**src/rtl/sram_port_arbiter_if.sv**
```systemverilog
// Bundle of both requester ports and the SRAM macro side of sram_port_arbiter.
// slave is the arbiter view; master is the requesters-plus-SRAM view.
interface sram_port_arbiter_if #(
    parameter int W_ADDR = 11,
    parameter int W_DATA = 32
);
    localparam int W_BE = W_DATA / 8;

    logic              p0_req;
    logic [W_BE-1:0]   p0_wen;
    logic [W_ADDR-1:0] p0_addr;
    logic [W_DATA-1:0] p0_wdata;
    logic              p0_lock;
    logic              p0_gnt;
    logic              p0_rvalid;
    logic [W_DATA-1:0] p0_rdata;

    logic              p1_req;
    logic [W_BE-1:0]   p1_wen;
    logic [W_ADDR-1:0] p1_addr;
    logic [W_DATA-1:0] p1_wdata;
    logic              p1_lock;
    logic              p1_gnt;
    logic              p1_rvalid;
    logic [W_DATA-1:0] p1_rdata;

    logic              sram_ren;
    logic [W_BE-1:0]   sram_wen;
    logic [W_ADDR-1:0] sram_addr;
    logic [W_DATA-1:0] sram_wdata;
    logic [W_DATA-1:0] sram_rdata;

    modport slave (
        input  p0_req, p0_wen, p0_addr, p0_wdata, p0_lock,
        output p0_gnt, p0_rvalid, p0_rdata,
        input  p1_req, p1_wen, p1_addr, p1_wdata, p1_lock,
        output p1_gnt, p1_rvalid, p1_rdata,
        output sram_ren, sram_wen, sram_addr, sram_wdata,
        input  sram_rdata
    );

    modport master (
        output p0_req, p0_wen, p0_addr, p0_wdata, p0_lock,
        input  p0_gnt, p0_rvalid, p0_rdata,
        output p1_req, p1_wen, p1_addr, p1_wdata, p1_lock,
        input  p1_gnt, p1_rvalid, p1_rdata,
        input  sram_ren, sram_wen, sram_addr, sram_wdata,
        output sram_rdata
    );
endinterface

```
**src/rtl/sram_port_arbiter.sv**
```systemverilog
// Two-port round-robin arbiter in front of a single-port SRAM, with write-to-read forwarding.
// Define SRAM_ARB_LOCK_EN to honour pX_lock (bounded by LOCK_MAX consecutive locked grants).
module sram_port_arbiter #(
    parameter int W_ADDR   = 11,
    parameter int W_DATA   = 32,
    parameter int LOCK_MAX = 16
) (
    input logic                clk,
    input logic                rst,
    sram_port_arbiter_if.slave bus
);
    localparam int W_BE = W_DATA / 8;

    logic              grant;
    logic              sel;
    logic [W_BE-1:0]   g_wen;
    logic [W_ADDR-1:0] g_addr;
    logic [W_DATA-1:0] g_wdata;
    logic              last;
    logic              lock_hold;

    logic              tag_valid;
    logic              tag_port;
    logic [W_BE-1:0]   tag_mask;
    logic [W_DATA-1:0] tag_data;
    logic [W_DATA-1:0] merged;

    logic              fwd_valid;
    logic [W_ADDR-1:0] fwd_addr;
    logic [W_DATA-1:0] fwd_data;
    logic [W_BE-1:0]   fwd_mask;

`ifdef SRAM_ARB_LOCK_EN
    localparam int W_CNT = $clog2(LOCK_MAX + 1);

    typedef enum logic {LK_IDLE, LK_HELD} lock_state_t;
    lock_state_t       lock_state;
    lock_state_t       lock_next;
    logic              lock_port;
    logic [W_CNT-1:0]  lock_cnt;
    logic              g_lock;

    always_ff @(posedge clk) begin
        if (rst) begin
            lock_state <= LK_IDLE;
            lock_port  <= 1'b0;
            lock_cnt   <= '0;
        end else begin
            lock_state <= lock_next;
            lock_port  <= sel;
            if (grant && lock_hold) begin
                if (lock_cnt != W_CNT'(LOCK_MAX))
                    lock_cnt <= lock_cnt + 1'b1;
            end else begin
                lock_cnt <= '0;
            end
        end
    end

    // Kept apart from lock_next so the grant select never loops through itself.
    always_comb begin
        lock_hold = 1'b0;
        if (lock_state == LK_HELD) begin
            if (lock_port)
                lock_hold = bus.p1_req && !((lock_cnt == W_CNT'(LOCK_MAX)) && bus.p0_req);
            else
                lock_hold = bus.p0_req && !((lock_cnt == W_CNT'(LOCK_MAX)) && bus.p1_req);
        end
    end

    always_comb begin
        g_lock    = sel ? bus.p1_lock : bus.p0_lock;
        lock_next = (grant && g_lock) ? LK_HELD : LK_IDLE;
    end
`else
    logic unused_lock;
    assign unused_lock = bus.p0_lock ^ bus.p1_lock ^ (LOCK_MAX > 0);
    assign lock_hold   = 1'b0;
`endif

    always_comb begin
        grant = !rst && (bus.p0_req || bus.p1_req);
        sel   = (bus.p0_req && bus.p1_req) ? !last : bus.p1_req;
`ifdef SRAM_ARB_LOCK_EN
        if (lock_hold)
            sel = lock_port;
`endif
        g_wen   = sel ? bus.p1_wen   : bus.p0_wen;
        g_addr  = sel ? bus.p1_addr  : bus.p0_addr;
        g_wdata = sel ? bus.p1_wdata : bus.p0_wdata;
    end

    always_comb begin
        bus.p0_gnt     = grant && !sel;
        bus.p1_gnt     = grant && sel;
        bus.sram_ren   = grant && (g_wen == '0);
        bus.sram_wen   = grant ? g_wen : '0;
        bus.sram_addr  = rst ? '0 : (grant ? g_addr  : bus.p0_addr);
        bus.sram_wdata = rst ? '0 : (grant ? g_wdata : bus.p0_wdata);
    end

    // Bytes written in the cycle before a read override the macro's stale data.
    always_comb begin
        merged = bus.sram_rdata;
        for (int unsigned b = 0; b < W_BE; b++) begin
            if (tag_mask[b])
                merged[b*8 +: 8] = tag_data[b*8 +: 8];
        end
    end

    always_comb begin
        bus.p0_rvalid = !rst && tag_valid && !tag_port;
        bus.p1_rvalid = !rst && tag_valid && tag_port;
        bus.p0_rdata  = bus.p0_rvalid ? merged : '0;
        bus.p1_rdata  = bus.p1_rvalid ? merged : '0;
    end

    always_ff @(posedge clk) begin
        if (rst) begin
            last      <= 1'b1;
            tag_valid <= 1'b0;
            tag_port  <= 1'b0;
            tag_mask  <= '0;
            tag_data  <= '0;
            fwd_valid <= 1'b0;
            fwd_addr  <= '0;
            fwd_data  <= '0;
            fwd_mask  <= '0;
        end else begin
            if (grant)
                last <= sel;
            tag_valid <= grant && (g_wen == '0);
            tag_port  <= sel;
            tag_mask  <= (fwd_valid && (fwd_addr == g_addr)) ? fwd_mask : '0;
            tag_data  <= fwd_data;
            fwd_valid <= grant && (g_wen != '0);
            fwd_addr  <= g_addr;
            fwd_data  <= g_wdata;
            fwd_mask  <= g_wen;
        end
    end
endmodule

```
**src/flat_wrapper.sv**
```systemverilog
// flat-port wrapper written by rule: the top's interface ports become plain ports
module sram_port_arbiter_flat 
#(
    parameter int W_ADDR   = 11,
    parameter int W_DATA   = 32,
    parameter int LOCK_MAX = 16
)
  (clk, rst, bus_p0_req, bus_p0_wen, bus_p0_addr, bus_p0_wdata, bus_p0_lock, bus_p0_gnt, bus_p0_rvalid, bus_p0_rdata, bus_p1_req, bus_p1_wen, bus_p1_addr, bus_p1_wdata, bus_p1_lock, bus_p1_gnt, bus_p1_rvalid, bus_p1_rdata, bus_sram_ren, bus_sram_wen, bus_sram_addr, bus_sram_wdata, bus_sram_rdata);
  sram_port_arbiter_if #(.W_ADDR(W_ADDR), .W_DATA(W_DATA)) bus_i ();
  input logic clk;
  input logic rst;
  input wire logic [$bits(bus_i.p0_req)-1:0] bus_p0_req;
  input wire logic [$bits(bus_i.p0_wen)-1:0] bus_p0_wen;
  input wire logic [$bits(bus_i.p0_addr)-1:0] bus_p0_addr;
  input wire logic [$bits(bus_i.p0_wdata)-1:0] bus_p0_wdata;
  input wire logic [$bits(bus_i.p0_lock)-1:0] bus_p0_lock;
  output wire logic [$bits(bus_i.p0_gnt)-1:0] bus_p0_gnt;
  output wire logic [$bits(bus_i.p0_rvalid)-1:0] bus_p0_rvalid;
  output wire logic [$bits(bus_i.p0_rdata)-1:0] bus_p0_rdata;
  input wire logic [$bits(bus_i.p1_req)-1:0] bus_p1_req;
  input wire logic [$bits(bus_i.p1_wen)-1:0] bus_p1_wen;
  input wire logic [$bits(bus_i.p1_addr)-1:0] bus_p1_addr;
  input wire logic [$bits(bus_i.p1_wdata)-1:0] bus_p1_wdata;
  input wire logic [$bits(bus_i.p1_lock)-1:0] bus_p1_lock;
  output wire logic [$bits(bus_i.p1_gnt)-1:0] bus_p1_gnt;
  output wire logic [$bits(bus_i.p1_rvalid)-1:0] bus_p1_rvalid;
  output wire logic [$bits(bus_i.p1_rdata)-1:0] bus_p1_rdata;
  output wire logic [$bits(bus_i.sram_ren)-1:0] bus_sram_ren;
  output wire logic [$bits(bus_i.sram_wen)-1:0] bus_sram_wen;
  output wire logic [$bits(bus_i.sram_addr)-1:0] bus_sram_addr;
  output wire logic [$bits(bus_i.sram_wdata)-1:0] bus_sram_wdata;
  input wire logic [$bits(bus_i.sram_rdata)-1:0] bus_sram_rdata;
  assign bus_i.p0_req = bus_p0_req;
  assign bus_i.p0_wen = bus_p0_wen;
  assign bus_i.p0_addr = bus_p0_addr;
  assign bus_i.p0_wdata = bus_p0_wdata;
  assign bus_i.p0_lock = bus_p0_lock;
  assign bus_p0_gnt = bus_i.p0_gnt;
  assign bus_p0_rvalid = bus_i.p0_rvalid;
  assign bus_p0_rdata = bus_i.p0_rdata;
  assign bus_i.p1_req = bus_p1_req;
  assign bus_i.p1_wen = bus_p1_wen;
  assign bus_i.p1_addr = bus_p1_addr;
  assign bus_i.p1_wdata = bus_p1_wdata;
  assign bus_i.p1_lock = bus_p1_lock;
  assign bus_p1_gnt = bus_i.p1_gnt;
  assign bus_p1_rvalid = bus_i.p1_rvalid;
  assign bus_p1_rdata = bus_i.p1_rdata;
  assign bus_sram_ren = bus_i.sram_ren;
  assign bus_sram_wen = bus_i.sram_wen;
  assign bus_sram_addr = bus_i.sram_addr;
  assign bus_sram_wdata = bus_i.sram_wdata;
  assign bus_i.sram_rdata = bus_sram_rdata;
  sram_port_arbiter #(.W_ADDR(W_ADDR), .W_DATA(W_DATA), .LOCK_MAX(LOCK_MAX)) u_core (.clk(clk), .rst(rst), .bus(bus_i));
endmodule
```
**config.mk**
```make
export PLATFORM = asap7
export DESIGN_NAME = sram_port_arbiter_flat
export DESIGN_NICKNAME = d
export VERILOG_FILES = /design/src/rtl/sram_port_arbiter_if.sv /design/src/rtl/sram_port_arbiter.sv /design/src/flat_wrapper.sv
export SDC_FILE = /design/constraint.sdc
export NUM_CORES = 1
export LEC_CHECK = 0
export BUFFER_PORTS_ARGS = -buffer_cell BUFx3_ASAP7_75t_R
export CAP_MARGIN = 5
export CORE_ASPECT_RATIO = 0.8
export CORE_MARGIN = 3
export CORE_UTILIZATION = 34
export CORNER = TC
export CTS_BUF_LIST = BUFx8_ASAP7_75t_R
export CTS_CLUSTER_SIZE = 8
export DETAILED_ROUTE_END_ITERATION = 12
export HOLD_SLACK_MARGIN = 6.0
export MAX_ROUTING_LAYER = M5
export SETUP_SLACK_MARGIN = 20.0
export SYNTH_ARGS = -nofsm -noshare
export SYNTH_HDL_FRONTEND = slang
export SYNTH_SLANG_ARGS = --single-unit
```
**constraint.sdc**
```tcl
# times in ps, capacitances in fF
create_clock -name clk -period 395 [get_ports clk]
set_input_delay 118.5 -clock clk [delete_from_list [all_inputs] [get_ports clk]]
set_output_delay 118.5 -clock clk [all_outputs]
set_load 5 [all_outputs]
```
Word level (Yosys, flattened, before mapping)
Cells that the tools add are included.
{ "word_totals": {"regBits": 87, "latch_bits": 0, "ramBits": 0, "mem_bits_ro": 0, "in_bits": 132, "elab_cells": 44, "mem_count": 0} }
{ "classes": {"addsub": 0, "multipliers": 0, "div": 0, "magnitude_cmp": 0, "eq_ne": 1, "n_shift": 0, "n_mux": 15, "bitwise_logic": 1, "reduce_logical": 18} }
{ "op_table": {"columns": ["op", "count"], "rows": [
  ["two-way mux 32 bit", 5],
  ["two-way mux 11 bit", 3],
  ["two-way mux 8 bit", 4],
  ["equality test 11 bit", 1],
  ["logical AND 1 bit", 10],
  ["two-way mux 4 bit", 2],
  ["zero test 1 bit", 4],
  ["zero test 4 bit", 1],
  ["nonzero test 4 bit", 1],
  ["OR reduction 2 bit", 1],
  ["logical OR 1 bit", 1],
  ["two-way mux 1 bit", 1],
  ["NOT 1 bit", 1]
]} }

Logic depth before layout (Yosys ltp)
Gate-level depths: netlist of run 1.
{ "logic_depth": {"depth_word": 7, "ltp_mapped": 7, "depth_no_buf": 6} }

Worst setup path after synthesis of run 1
OpenSTA, ideal clock, no wires.
{ "synth_timing": {"kind": "input-to-output", "startpoint": "input bus_p0_req", "endpoint": "output bus_sram_ren", "arrival_time_ps": 298.6, "required_time_ps": 276.5, "path_slack_ps": -22.1, "stages": 7, "path_buffers": 1, "cell_sequence": "INVx4 > OA21x2 > BUFx3 > AND2x2 > AO21x1 > OR4x1 > NOR2x1"} }
{ "synth_via": {"elab_chain_cells": 5, "elab_cells_between_ends": 7, "cone_classes": "2 x mux; 5 x reduce/logical"} }
{ "synth_rtl": {"columns": ["item", "line_no", "rtl"], "rows": [
  ["start: declaration", "flat_wrapper.sv:12", "input wire logic [$bits(bus_i.p0_req)-1:0] bus_p0_req;"],
  ["logical AND 1 bit", "sram_port_arbiter.sv:83", "sel = (bus.p0_req && bus.p1_req) ? !last : bus.p1_req;"],
  ["two-way mux 1 bit", "sram_port_arbiter.sv:83", null],
  ["two-way mux 4 bit", "sram_port_arbiter.sv:88", "g_wen = sel ? bus.p1_wen : bus.p0_wen;"],
  ["zero test 4 bit", "sram_port_arbiter.sv:96", "bus.sram_ren = grant && (g_wen == '0);"],
  ["logical AND 1 bit (*)", "sram_port_arbiter.sv:96", null],
  ["end: declaration", "flat_wrapper.sv:28", "output wire logic [$bits(bus_i.sram_ren)-1:0] bus_sram_ren;"]
]} }
Every way passes the cells marked *; elsewhere a longest branch is shown, timed or not.

Final worst setup path of run 1
Same ends and word-level chain as after synthesis.

==> flow_summary_export.csv, run 1 <==
group,metric,value,unit
placed_design,gp_congestion,0.596,
pwr,p_sw_share,26.4,%
clock_tree,clockBufferDepth,2,
pwr,internal_power,496,µW
global_routing,grt_usage,8.17,%
clock_tree,root_buffer,"BUFx8",
critical_path,critical_path.top_delay_family,"simple AND/OR/NAND/NOR gates",
yosys,synth_fp_nets,656,
critical_path,required,277,ps
critical_path,path_max_fanout,6,
sta,finalCritPeriodShare,109,%
global_routing,grt_pass1_wl,3.02,mm
yosys,seq_area_frac_synth,39.3,%
yosys,yosysWarnings,1,
finish,n_fill_cell,896,
critical_path,slowest_delay,52,ps
clock_tree,cts_hold_buf,0,
yosys,synth.top_cell.area_share,39.3,%
routing,drc,0,
finish,synthToLayoutAreaGrowth,61.7,%
routing,wl,2.20,mm
floorplanning,coreArea,182,µm²
sta,rsz0062_at_grt,"yes",
critical_path,cp.arrival,312,ps
pwr,power.density,6460,nW/µm²
clock_tree,clk_latency,55,ps
critical_path,start_kind,"input pin",
sta,setup_viol,46,
yosys,ys_seq_elements,87,
floorplanning,die_w,21.4,µm
status,status,"finished, violations left",
floorplanning,die_area,392,µm²
yosys,yosys.cell_types.count,26,
routing,drt-vias-per-instance,5.89,
clock_tree,h-tree-depth,3,
clock_tree,cts_tree,"done",
critical_path,cpMaxStageDelayCell,"OR4x1",
finish,layout.nets,949,
placed_design,dpl.hpwl,1.78,mm
pwr,seq_power_share,42.2,%
pwr,p_sw,178,µW
global_routing,grt_max_degree,36,
clock_tree,cts_buffers,9,
placed_design,io_buffer_count,245,
yosys,synth_area_leaders,"DFFHQNx1 39%, AND2x2 27%, AO21x1 9.9%",
clock_tree,cts.sink_count,87,
routing,ant_nets,0,
sta,slew_viol_final,0,
finish,drive_gt1_share,69.4,%
critical_path,worstPathCellList,"BUFx12f, INVx11, OA21x2, AND2x2, AO21x1, OR4x1, NOR2x2, BUFx6f",
status,violations,"setup timing",
pwr,clock_power_share,28.2,%
sta,min_period,430,ps
yosys,syn_avg_cell_area,0.123,µm²
clock_tree,clkSlewWorstSetupHoldPaths,17,ps
yosys,netlist_area,64.6,µm²
finish,insertedDiodeCount,0,
routing,drtIter0Drc,127,
sta,finalClockSkew,3.24,ps
sta,max_freq,2.32,GHz
floorplanning,ios,248,
sta,fin_tns_setup,-1390,ps
sta,tightestPinTransition,147,ps
pwr,power,675,µW
hold_path,holdCritPathClass,"register to register",
sta,finalHoldViolations,0,
floorplanning,die_y,18.3,µm
critical_path,criticalPathCategory,"input pin to primary output",
sta,relSlewSlack,54.0,%
routing,drt_pass1_iterations,2,
global_routing,grt_pass1_vias,5186,
global_routing,grt.overflow.total,0,
sta,finalWorstSetupSlack,-35.4,ps
flow_run,maxCapViolCount,0,
yosys,netlist_instances,524,
routing,num_vias,5356,
pwr,p_leak,125,nW
pwr,power.share.combinational,29.6,%
floorplanning,rows,44,
routing,post_drt_wl_per_cell,2.42,µm
pwr,vdd_ir_drop_max,2.54,mV
yosys,yosysTopAreaCell,"DFFHQNx1",
critical_path,r2r_slack,75,ps
floorplanning,initial_core_util,35.4,%
critical_path,critPathBufInv,3,
critical_path,cp-end-kind,"primary output",
metal layers:
| metal | vias up | wire (µm) | track usage (%) |
|---|---|---|---|
| M7 | - | 0 | - |
| M6 | 0 | 0 | - |
| M5 | 0 | 205 | 3.70 |
| M1 | 2223 | - | - |
| M3 | 330 | 921 | 11.0 |
| M2 | 2661 | 780 | 11.7 |
| M4 | 142 | 293 | 4.84 |
per-stage QoR:
step / std cells / hold WS (ps) / cell area, µm² / setup WS, ps / utilization [%]
floorplan: 524 / 48.1 / 65.3 / -11.5 / -
global placement: 859 / 48.9 / 89.7 / -53.9 / 49.2
detailed placement: 859 / 49.1 / 89.7 / -54.4 / 49.2
CTS: 892 / 46.5 / 98.1 / -34.3 / 53.8
global route: 909 / 47.6 / 104 / -42.5 / 57.3
finish: 909 / 46.1 / 104 / -35.4 / 57.3
cells in the final DEF, fill, tap and decap left out:
cell type  synthesis  final
BUFx6f             2     80
AND3x1             6      4
OR2x2              2      2
OA211x2           10     10
BUFx12f            1     12
DFFHQNx2           0      3
XNOR2x1            1      1
OA21x2             2      2
BUFx8              0     11
AO21x1            73     73
INVx5              0      1
INVx3              0      2
AND4x2             4      4
AND2x4             0     46
XOR2x1             7      7
AND2x2           200    154
INVx1              9      8
INVx6              0      2
BUFx3              2    223
OR3x1              1      1
NOR2x2             0      1
AND3x4             0      2
NOR2x1            67     66
INVx11             0      1
AND4x1             2      2
DFFHQNx1          87     84
AOI211x1           2      2
XOR2x2             1      1
BUFx4f             1      7
OAI21x1            1      1
AO21x2             6      6
OR4x1              1      1
NAND2x1            1      1
what timing repair did:
item / in CTS / in global routing
cloned: 8 / 4
setup endpoints to repair: 114 / 107
resized for setup: 129 / 115
pin swaps: 13 / 7
setup buffers: 10 / 13
synthesized netlist by cell type (all sizes together):
cell / number
XNOR2: 1
NAND2: 1
AND3: 6
AOI211: 2
NOR2: 67
OR2: 2
AND2: 200
DFFHQN: 87
OA211: 10
BUF: 40
AND4: 6
XOR2: 8
OR3: 1
OAI21: 1
AO21: 79
OA21: 2
OR4: 1
INV: 10
registers in the layout (all words and copies together), names as in the netlist, 4 cells and up:
name / cells
u_core.tag_mask: 4
u_core.fwd_addr: 11
u_core.fwd_mask: 4
u_core.tag_data: 32
u_core.fwd_data: 32
cell families (layout without fill, tap and decap cells):
logic type	after synthesis	in the layout	synth area share, %
buffers and inverters	50	347	5.89
DFF	87	87	39.3
xor gates and xnor gates	9	9	2.42
and+or+nand+nor	284	284	38.7
AOI/OAI and AO/OA	94	94	13.7
power groups by stage:
| stage | clock, mW | sequential, mW | combinational [mW] |
|---|---|---|---|
| after detailed placement | 0 | 0.293 | 0.168 |
| after CTS | 0.194 | 0.285 | 0.189 |
| final | 0.190 | 0.284 | 0.200 |
| after global placement | 0 | 0.293 | 0.167 |
| after global routing | 0.201 | 0.285 | 0.208 |
| after floorplan | 0 | 0.292 | 0.104 |
cell type report:
type | instances | area (µm²) | share of cell area, %
Inverter | 10 | 0.656 | 0.628
Clock inverter | 4 | 0.365 | 0.349
Tap cell | 88 | 2.57 | 2.46
Clock buffer | 11 | 1.92 | 1.84
Timing Repair Buffer | 322 | 35.1 | 33.6
Multi-Input combinational cell | 387 | 38.4 | 36.7
Sequential cell | 87 | 25.4 | 24.3
worst reg2reg max path: stages (launching register included):
cell	delay (ps)
DFFHQNx1	67
OAI21x1	30
BUFx6f	28
BUFx12f	21
AO21x2	23
BUFx3	17
BUFx3	17
XOR2x1	21
AND4x1	42
AND4x2	40
final timing paths:
path,start,to,cells after the start
max,bus_p0_req,bus_sram_ren,8
min,u_core.fwd_data[12],u_core.tag_data[12],1
max reg2reg,u_core.last,u_core.tag_mask[2],9
min reg2reg,u_core.fwd_data[12],u_core.tag_data[12],1
No activity file was read; power rests on OpenSTA's default activity.
==> run 2: changes to the inputs <==
==> constraint.sdc (replaced) <==
# times in ps, capacitances in fF
create_clock -name clk -period 500 [get_ports clk]
set_input_delay 150 -clock clk [delete_from_list [all_inputs] [get_ports clk]]
set_output_delay 150 -clock clk [all_outputs]
set_load 5 [all_outputs]
==> run 2 against run 1 <==
Wire length decreased by 8.7%. Register-to-register slack improved by 81 ps. The flow now finishes without violations. Sequential share of layout area increased by 3.6 points. Worst setup slack improved by 49 ps. Power decreased by 26%. Cell count decreased by 4.8%. Clock skew increased by 0.18 ps. Count of clock-buffer cells in the layout decreased by 1. Global-route usage decreased by 0.32 points.
==> flow_summary_export.csv, run 2 (same netlist as run 1, synthesis figures left out) <==
group,metric,value,unit
critical_path,r2r-end,"u_core.tag_mask[2]",
floorplanning,ios,248,
pwr,vdd_ir_drop_max,1.75,mV
finish,fin_cells,865,
critical_path,start_kind,"input pin",
critical_path,cp.arrival,337,ps
clock_tree,cts_setup_buffers,0,
critical_path,cp-end-kind,"primary output",
critical_path,critPathLaunch,"bus_p0_req",
floorplanning,die_y,18.3,µm
critical_path,r2r_slack,156,ps
sta,finalCritPeriodShare,97.4,%
global_routing,grt_pass1_wl,2.94,mm
finish,final_cell_mix,"270 x BUFx3, 200 x AND2x2, 86 x DFFHQNx1",
critical_path,path_max_fanout,6,
global_routing,grt.overflow.total,0,
finish,layout.nets,904,
clock_tree,clkSlewWorstSetupHoldPaths,17,ps
hold_path,holdCritPathClass,"register to register",
critical_path,required,350,ps
placed_design,gp_congestion,0.597,
placed_design,place_ws,1.86,ps
placed_design,io_buffer_count,245,
pwr,power.density,5520,nW/µm²
sta,min_period,487,ps
global_routing,grt_usage,7.84,%
clock_tree,clockBufferDepth,2,
routing,drc,0,
floorplanning,rows,44,
sta,fin_tns_setup,0,ps
routing,drtIter0Drc,77,
placed_design,place_area,88.4,µm²
flow_run,maxCapViolCount,0,
sta,relSlewSlack,54.8,%
floorplanning,die_area,392,µm²
clock_tree,cts_buffers,9,
floorplanning,die_w,21.4,µm
floorplanning,initial_core_util,35.4,%
routing,ant_nets,0,
clock_tree,cts.sink_count,87,
routing,wl,2.01,mm
clock_tree,cts_hold_buf,0,
finish,layout_commonest_cell,"BUFx3",
critical_path,criticalPathCategory,"input pin to primary output",
sta,setup_viol,0,
finish,final_area,91.0,µm²
clock_tree,clk_latency,54,ps
global_routing,grt_max_degree,44,
finish,synthToLayoutAreaGrowth,40.9,%
routing,drt_pass1_iterations,2,
sta,finalClockSkew,3.43,ps
finish,insertedDiodeCount,0,
sta,slew_viol_final,0,
global_routing,grt_pass1_vias,4897,
clock_tree,root_buffer,"BUFx8",
sta,finalWorstSetupSlack,13.1,ps
finish,drive_gt1_share,67.2,%
sta,rsz0062_at_grt,"yes",
routing,drt-vias-per-instance,5.70,
clock_tree,h-tree-depth,3,
critical_path,endpoint,"bus_sram_ren",
pwr,p_leak,96.2,nW
routing,num_vias,4931,
critical_path,reg2regPathDepth,8,
sta,max_freq,2.05,GHz
placed_design,dpl.hpwl,1.78,mm
routing,post_drt_wl_per_cell,2.32,µm
floorplanning,coreArea,182,µm²
critical_path,r2r-start,"u_core.last",
status,status,"complete, no violations",
clock_tree,cts_tree,"done",
sta,finalHoldViolations,0,
sta,tightestPinTransition,145,ps
placed_design,placed_cells,849,
finish,top_regs,"u_core.fwd_data x32, u_core.tag_data x32, u_core.fwd_addr x11",
-- run 2: repair_timing --
action / in CTS / in global routing
endpoints found under the setup margin: 34 / 38
resized for setup: 6 / 1
gates cloned: 0 / 0
pin swaps: 2 / 1
-- run 2: how the worst min path moves through the flow --
stage,startpoint,to,cells past startpoint
2_1_floorplan,u_core.fwd_data[0],u_core.tag_data[0],1
3_3_place_gp,u_core.fwd_data[21],u_core.tag_data[21],1
3_5_place_dp,u_core.fwd_data[22],u_core.tag_data[22],1
4_1_cts,u_core.fwd_data[16],u_core.tag_data[16],1
5_1_grt,u_core.fwd_data[12],u_core.tag_data[12],1
6_report,u_core.fwd_data[16],u_core.tag_data[16],1
-- run 2: worst max-delay path, stage by stage --
cell,delay (ps)
BUFx12f,13
INVx5,6
OA21x2,30
AND2x2,24
AO21x1,24
OR4x1,50
NOR2x2,15
BUFx6f,21
-- run 2: cell type report --
cell class | count | area [µm²]
flip-flops and latches | 87 | 25.4
multi-input cells | 387 | 35.5
clock buffers | 10 | 1.75
inverters | 10 | 0.510
clock inverters | 6 | 0.539
repair buffers | 277 | 24.8
well taps | 88 | 2.57
fillers | 939 | 91.2
-- run 2: per-stage QoR --
stage,power (mW),util (%),hold WS (ps)
2_1_floorplan,0.312,-,48.1
3_3_place_gp,0.360,48.5,48.9
3_5_place_dp,0.361,48.5,49.2
4_1_cts,0.507,49.9,46.6
5_1_grt,0.518,49.9,48.3
6_report,0.502,49.9,46.8
-- run 2: where the power goes --
part           switching [mW]  leakage (nW)  total (mW)  internal, mW
sequential            0.00583          19.7       0.225         0.219
clock                  0.0756          3.03       0.150        0.0740
combinational          0.0555          73.5       0.128        0.0723
total                   0.137          96.2       0.502         0.365
-- run 2: layer usage --
metal	up-vias	part of all wire [%]	track usage [%]	wire, µm
M1	2133	-	-	-
M2	2359	36	11.5	715
M3	299	38	9.96	768
M4	140	15	4.71	304
M5	0	11	4.04	221
M6	0	0	-	0
M7	-	0	-	0
==> run 3: changes to the inputs <==
--- a/config.mk
+++ b/config.mk
@@ -7,6 +7,8 @@
 export LEC_CHECK = 0
 export BUFFER_PORTS_ARGS = -buffer_cell BUFx3_ASAP7_75t_R
 export CAP_MARGIN = 5
+export CELL_PAD_IN_SITES_DETAIL_PLACEMENT = 0
+export CELL_PAD_IN_SITES_GLOBAL_PLACEMENT = 1
 export CORE_ASPECT_RATIO = 0.8
 export CORE_MARGIN = 3
 export CORE_UTILIZATION = 34
@@ -16,6 +18,7 @@
 export DETAILED_ROUTE_END_ITERATION = 12
 export HOLD_SLACK_MARGIN = 6.0
 export MAX_ROUTING_LAYER = M5
+export PLACE_DENSITY_LB_ADDON = 0.1
 export SETUP_SLACK_MARGIN = 20.0
 export SYNTH_ARGS = -nofsm -noshare
 export SYNTH_HDL_FRONTEND = slang
==> run 3 against run 2 <==
Worst setup slack worse by 1.4 ps. Sequential cell count unchanged. Cell area up 0.88%. Clock skew down 0.40 ps. Register-to-register slack better by 11 ps. Clock power about the same. Fmax down 0.28%. Non-clock buffer count up 7. Critical endpoint unchanged. Largest power group unchanged.
==> flow_summary_export.csv, run 3 (same netlist as run 1, synthesis figures left out) <==
group,metric,value,unit
clock_tree,cts_setup_buffers,0,
global_routing,grt_pass1_vias,4980,
sta,finalHoldViolations,0,
sta,setup_viol,0,
clock_tree,root_buffer,"BUFx8",
floorplanning,initial_core_util,35.4,%
sta,min_period,488,ps
placed_design,placed_cells,856,
clock_tree,cts.sink_count,87,
critical_path,reg2regPathDepth,7,
floorplanning,ios,248,
pwr,seq_power_share,44.7,%
floorplanning,coreArea,182,µm²
finish,multi_input_area,35.8,µm²
finish,final_area,91.8,µm²
critical_path,path_max_fanout,6,
global_routing,grt_pass1_wl,2.87,mm
clock_tree,clk_latency,54,ps
routing,post_drt_wl_per_cell,2.24,µm
placed_design,io_buffer_count,245,
finish,layout_commonest_cell,"BUFx3",
pwr,clock_power_share,29.6,%
sta,finalClockSkew,3.03,ps
pwr,p_sw,132,µW
sta,relSlewSlack,54.0,%
pwr,power,503,µW
critical_path,required,350,ps
routing,drtIter0Drc,59,
finish,fin_cells,872,
finish,layout.nets,911,
critical_path,r2r_slack,167,ps
placed_design,gp_congestion,0.595,
pwr,vdd_ir_drop_max,1.34,mV
finish,seqCellArea,25.4,µm²
pwr,power.share.combinational,25.7,%
routing,ant_nets,0,
critical_path,cp.arrival,338,ps
finish,final_cell_mix,"280 x BUFx3, 194 x AND2x2, 86 x DFFHQNx1",
finish,insertedDiodeCount,0,
hold_path,holdCritPathClass,"register to register",
routing,drc,0,
flow_run,maxCapViolCount,0,
floorplanning,die_w,21.4,µm
global_routing,grt.overflow.total,0,
clock_tree,cts_hold_buf,0,
hold_path,whs_endpoint,"u_core.tag_data[21]",
pwr,p_sw_share,26.1,%
global_routing,grt_max_degree,44,
routing,drt_pass1_iterations,4,
placed_design,place_area,88.9,µm²
critical_path,start_kind,"input pin",
sta,finalCritPeriodShare,97.7,%
floorplanning,rows,44,
sta,max_freq,2.05,GHz
clock_tree,clockBufferDepth,2,
placed_design,dpl.hpwl,1.76,mm
finish,n_fill_cell,955,
clock_tree,cts_tree,"done",
finish,synthToLayoutAreaGrowth,42.1,%
critical_path,cp-end-kind,"primary output",
floorplanning,die_area,392,µm²
global_routing,grt_usage,7.72,%
routing,wl,1.96,mm
sta,fin_tns_setup,0,ps
clock_tree,cts_buffers,9,
sta,rsz0062_at_grt,"yes",
critical_path,r2r-end,"u_core.tag_mask[3]",
routing,num_vias,4882,
finish,top_regs,"u_core.fwd_data x32, u_core.tag_data x32, u_core.fwd_addr x11",
critical_path,r2r-start,"u_core.last",
clock_tree,h-tree-depth,3,
pwr,internal_power,372,µW
hold_path,min_from,"u_core.fwd_data[21]",
hold_path,whs_path_depth,1,
clock_tree,clkSlewWorstSetupHoldPaths,17,ps
routing,drt-vias-per-instance,5.60,
finish,drive_gt1_share,67.5,%
status,status,"complete, no violations",
sta,slew_viol_final,0,
floorplanning,die_y,18.3,µm
pwr,p_leak,97.2,nW
pwr,power.density,5490,nW/µm²
critical_path,criticalPathCategory,"input pin to primary output",
finish,post-route-util,50.4,%
sta,tightestPinTransition,147,ps
==> run 3: cell count changes in the layout (fill, tap and decap cells not counted), sizes merged <==
| cell | before | now |
|---|---|---|
| BUF | 287 | 295 |
| INV | 16 | 15 |
==> run 3: worst max-delay path by stage <==
| stage | start | end | slack [ps] | depth (start not counted) |
|---|---|---|---|---|
| after floorplan | bus_p0_req | bus_sram_ren | 24 | 7 |
| after global placement | bus_p0_req | bus_sram_ren | 2 | 8 |
| after detailed placement | bus_p0_req | bus_sram_ren | 3 | 8 |
| after CTS | bus_p0_req | bus_sram_ren | 10 | 8 |
| after global routing | bus_p0_req | bus_sram_ren | 5 | 8 |
| final | bus_p0_req | bus_sram_ren | 12 | 8 |
==> run 3: through the flow <==
| step | setup WS, ps | hold WS, ps |
|---|---|---|
| floorplan | 23.7 | 48.1 |
| global placement | 2.46 | 48.9 |
| detailed placement | 2.60 | 49.1 |
| CTS | 10.2 | 47.1 |
| global route | 5.44 | 49.1 |
| finish | 11.7 | 45.9 |
==> run 3: power by group through the flow <==
stage	Clock, mW	Combinational, mW	Sequential (mW)
floorplan	0	0.0806	0.231
global placement	0	0.129	0.232
detailed placement	0	0.130	0.232
CTS	0.151	0.130	0.225
global route	0.158	0.136	0.225
finish	0.149	0.129	0.225
==> run 3: critical path, cell delays in order <==
cell     delay (ps)
BUFx12f          13
INVx5             6
OA21x2           30
AND2x2           24
AO21x1           27
OR4x1            51
NOR2x2           14
BUFx6f           20
==> run 3: cell type report <==
type,count,area share (%)
clock buffers,11,2.10
clock inverters,5,0.413
inverters,10,0.556
multi-input cells,387,39.0
flip-flops and latches,87,27.7
well taps,88,2.80
repair buffers,284,27.5
==> run 3: routing by layer <==
metal / routed length (µm) / vias up / GRT usage [%] / part of all wire [%]
M1: - / 2148 / - / -
M2: 689 / 2282 / 10.8 / 35
M3: 739 / 302 / 9.89 / 38
M4: 282 / 150 / 4.41 / 14
M5: 245 / 0 / 4.60 / 13
M6: 0 / 0 / - / 0
M7: 0 / - / - / 0
==> run 3: repair_timing <==
item / in CTS / in global routing
gates cloned: 0 / 0
gates resized for setup: 6 / 7
endpoints found under the setup margin: 32 / 33
pin swaps: 2 / 1
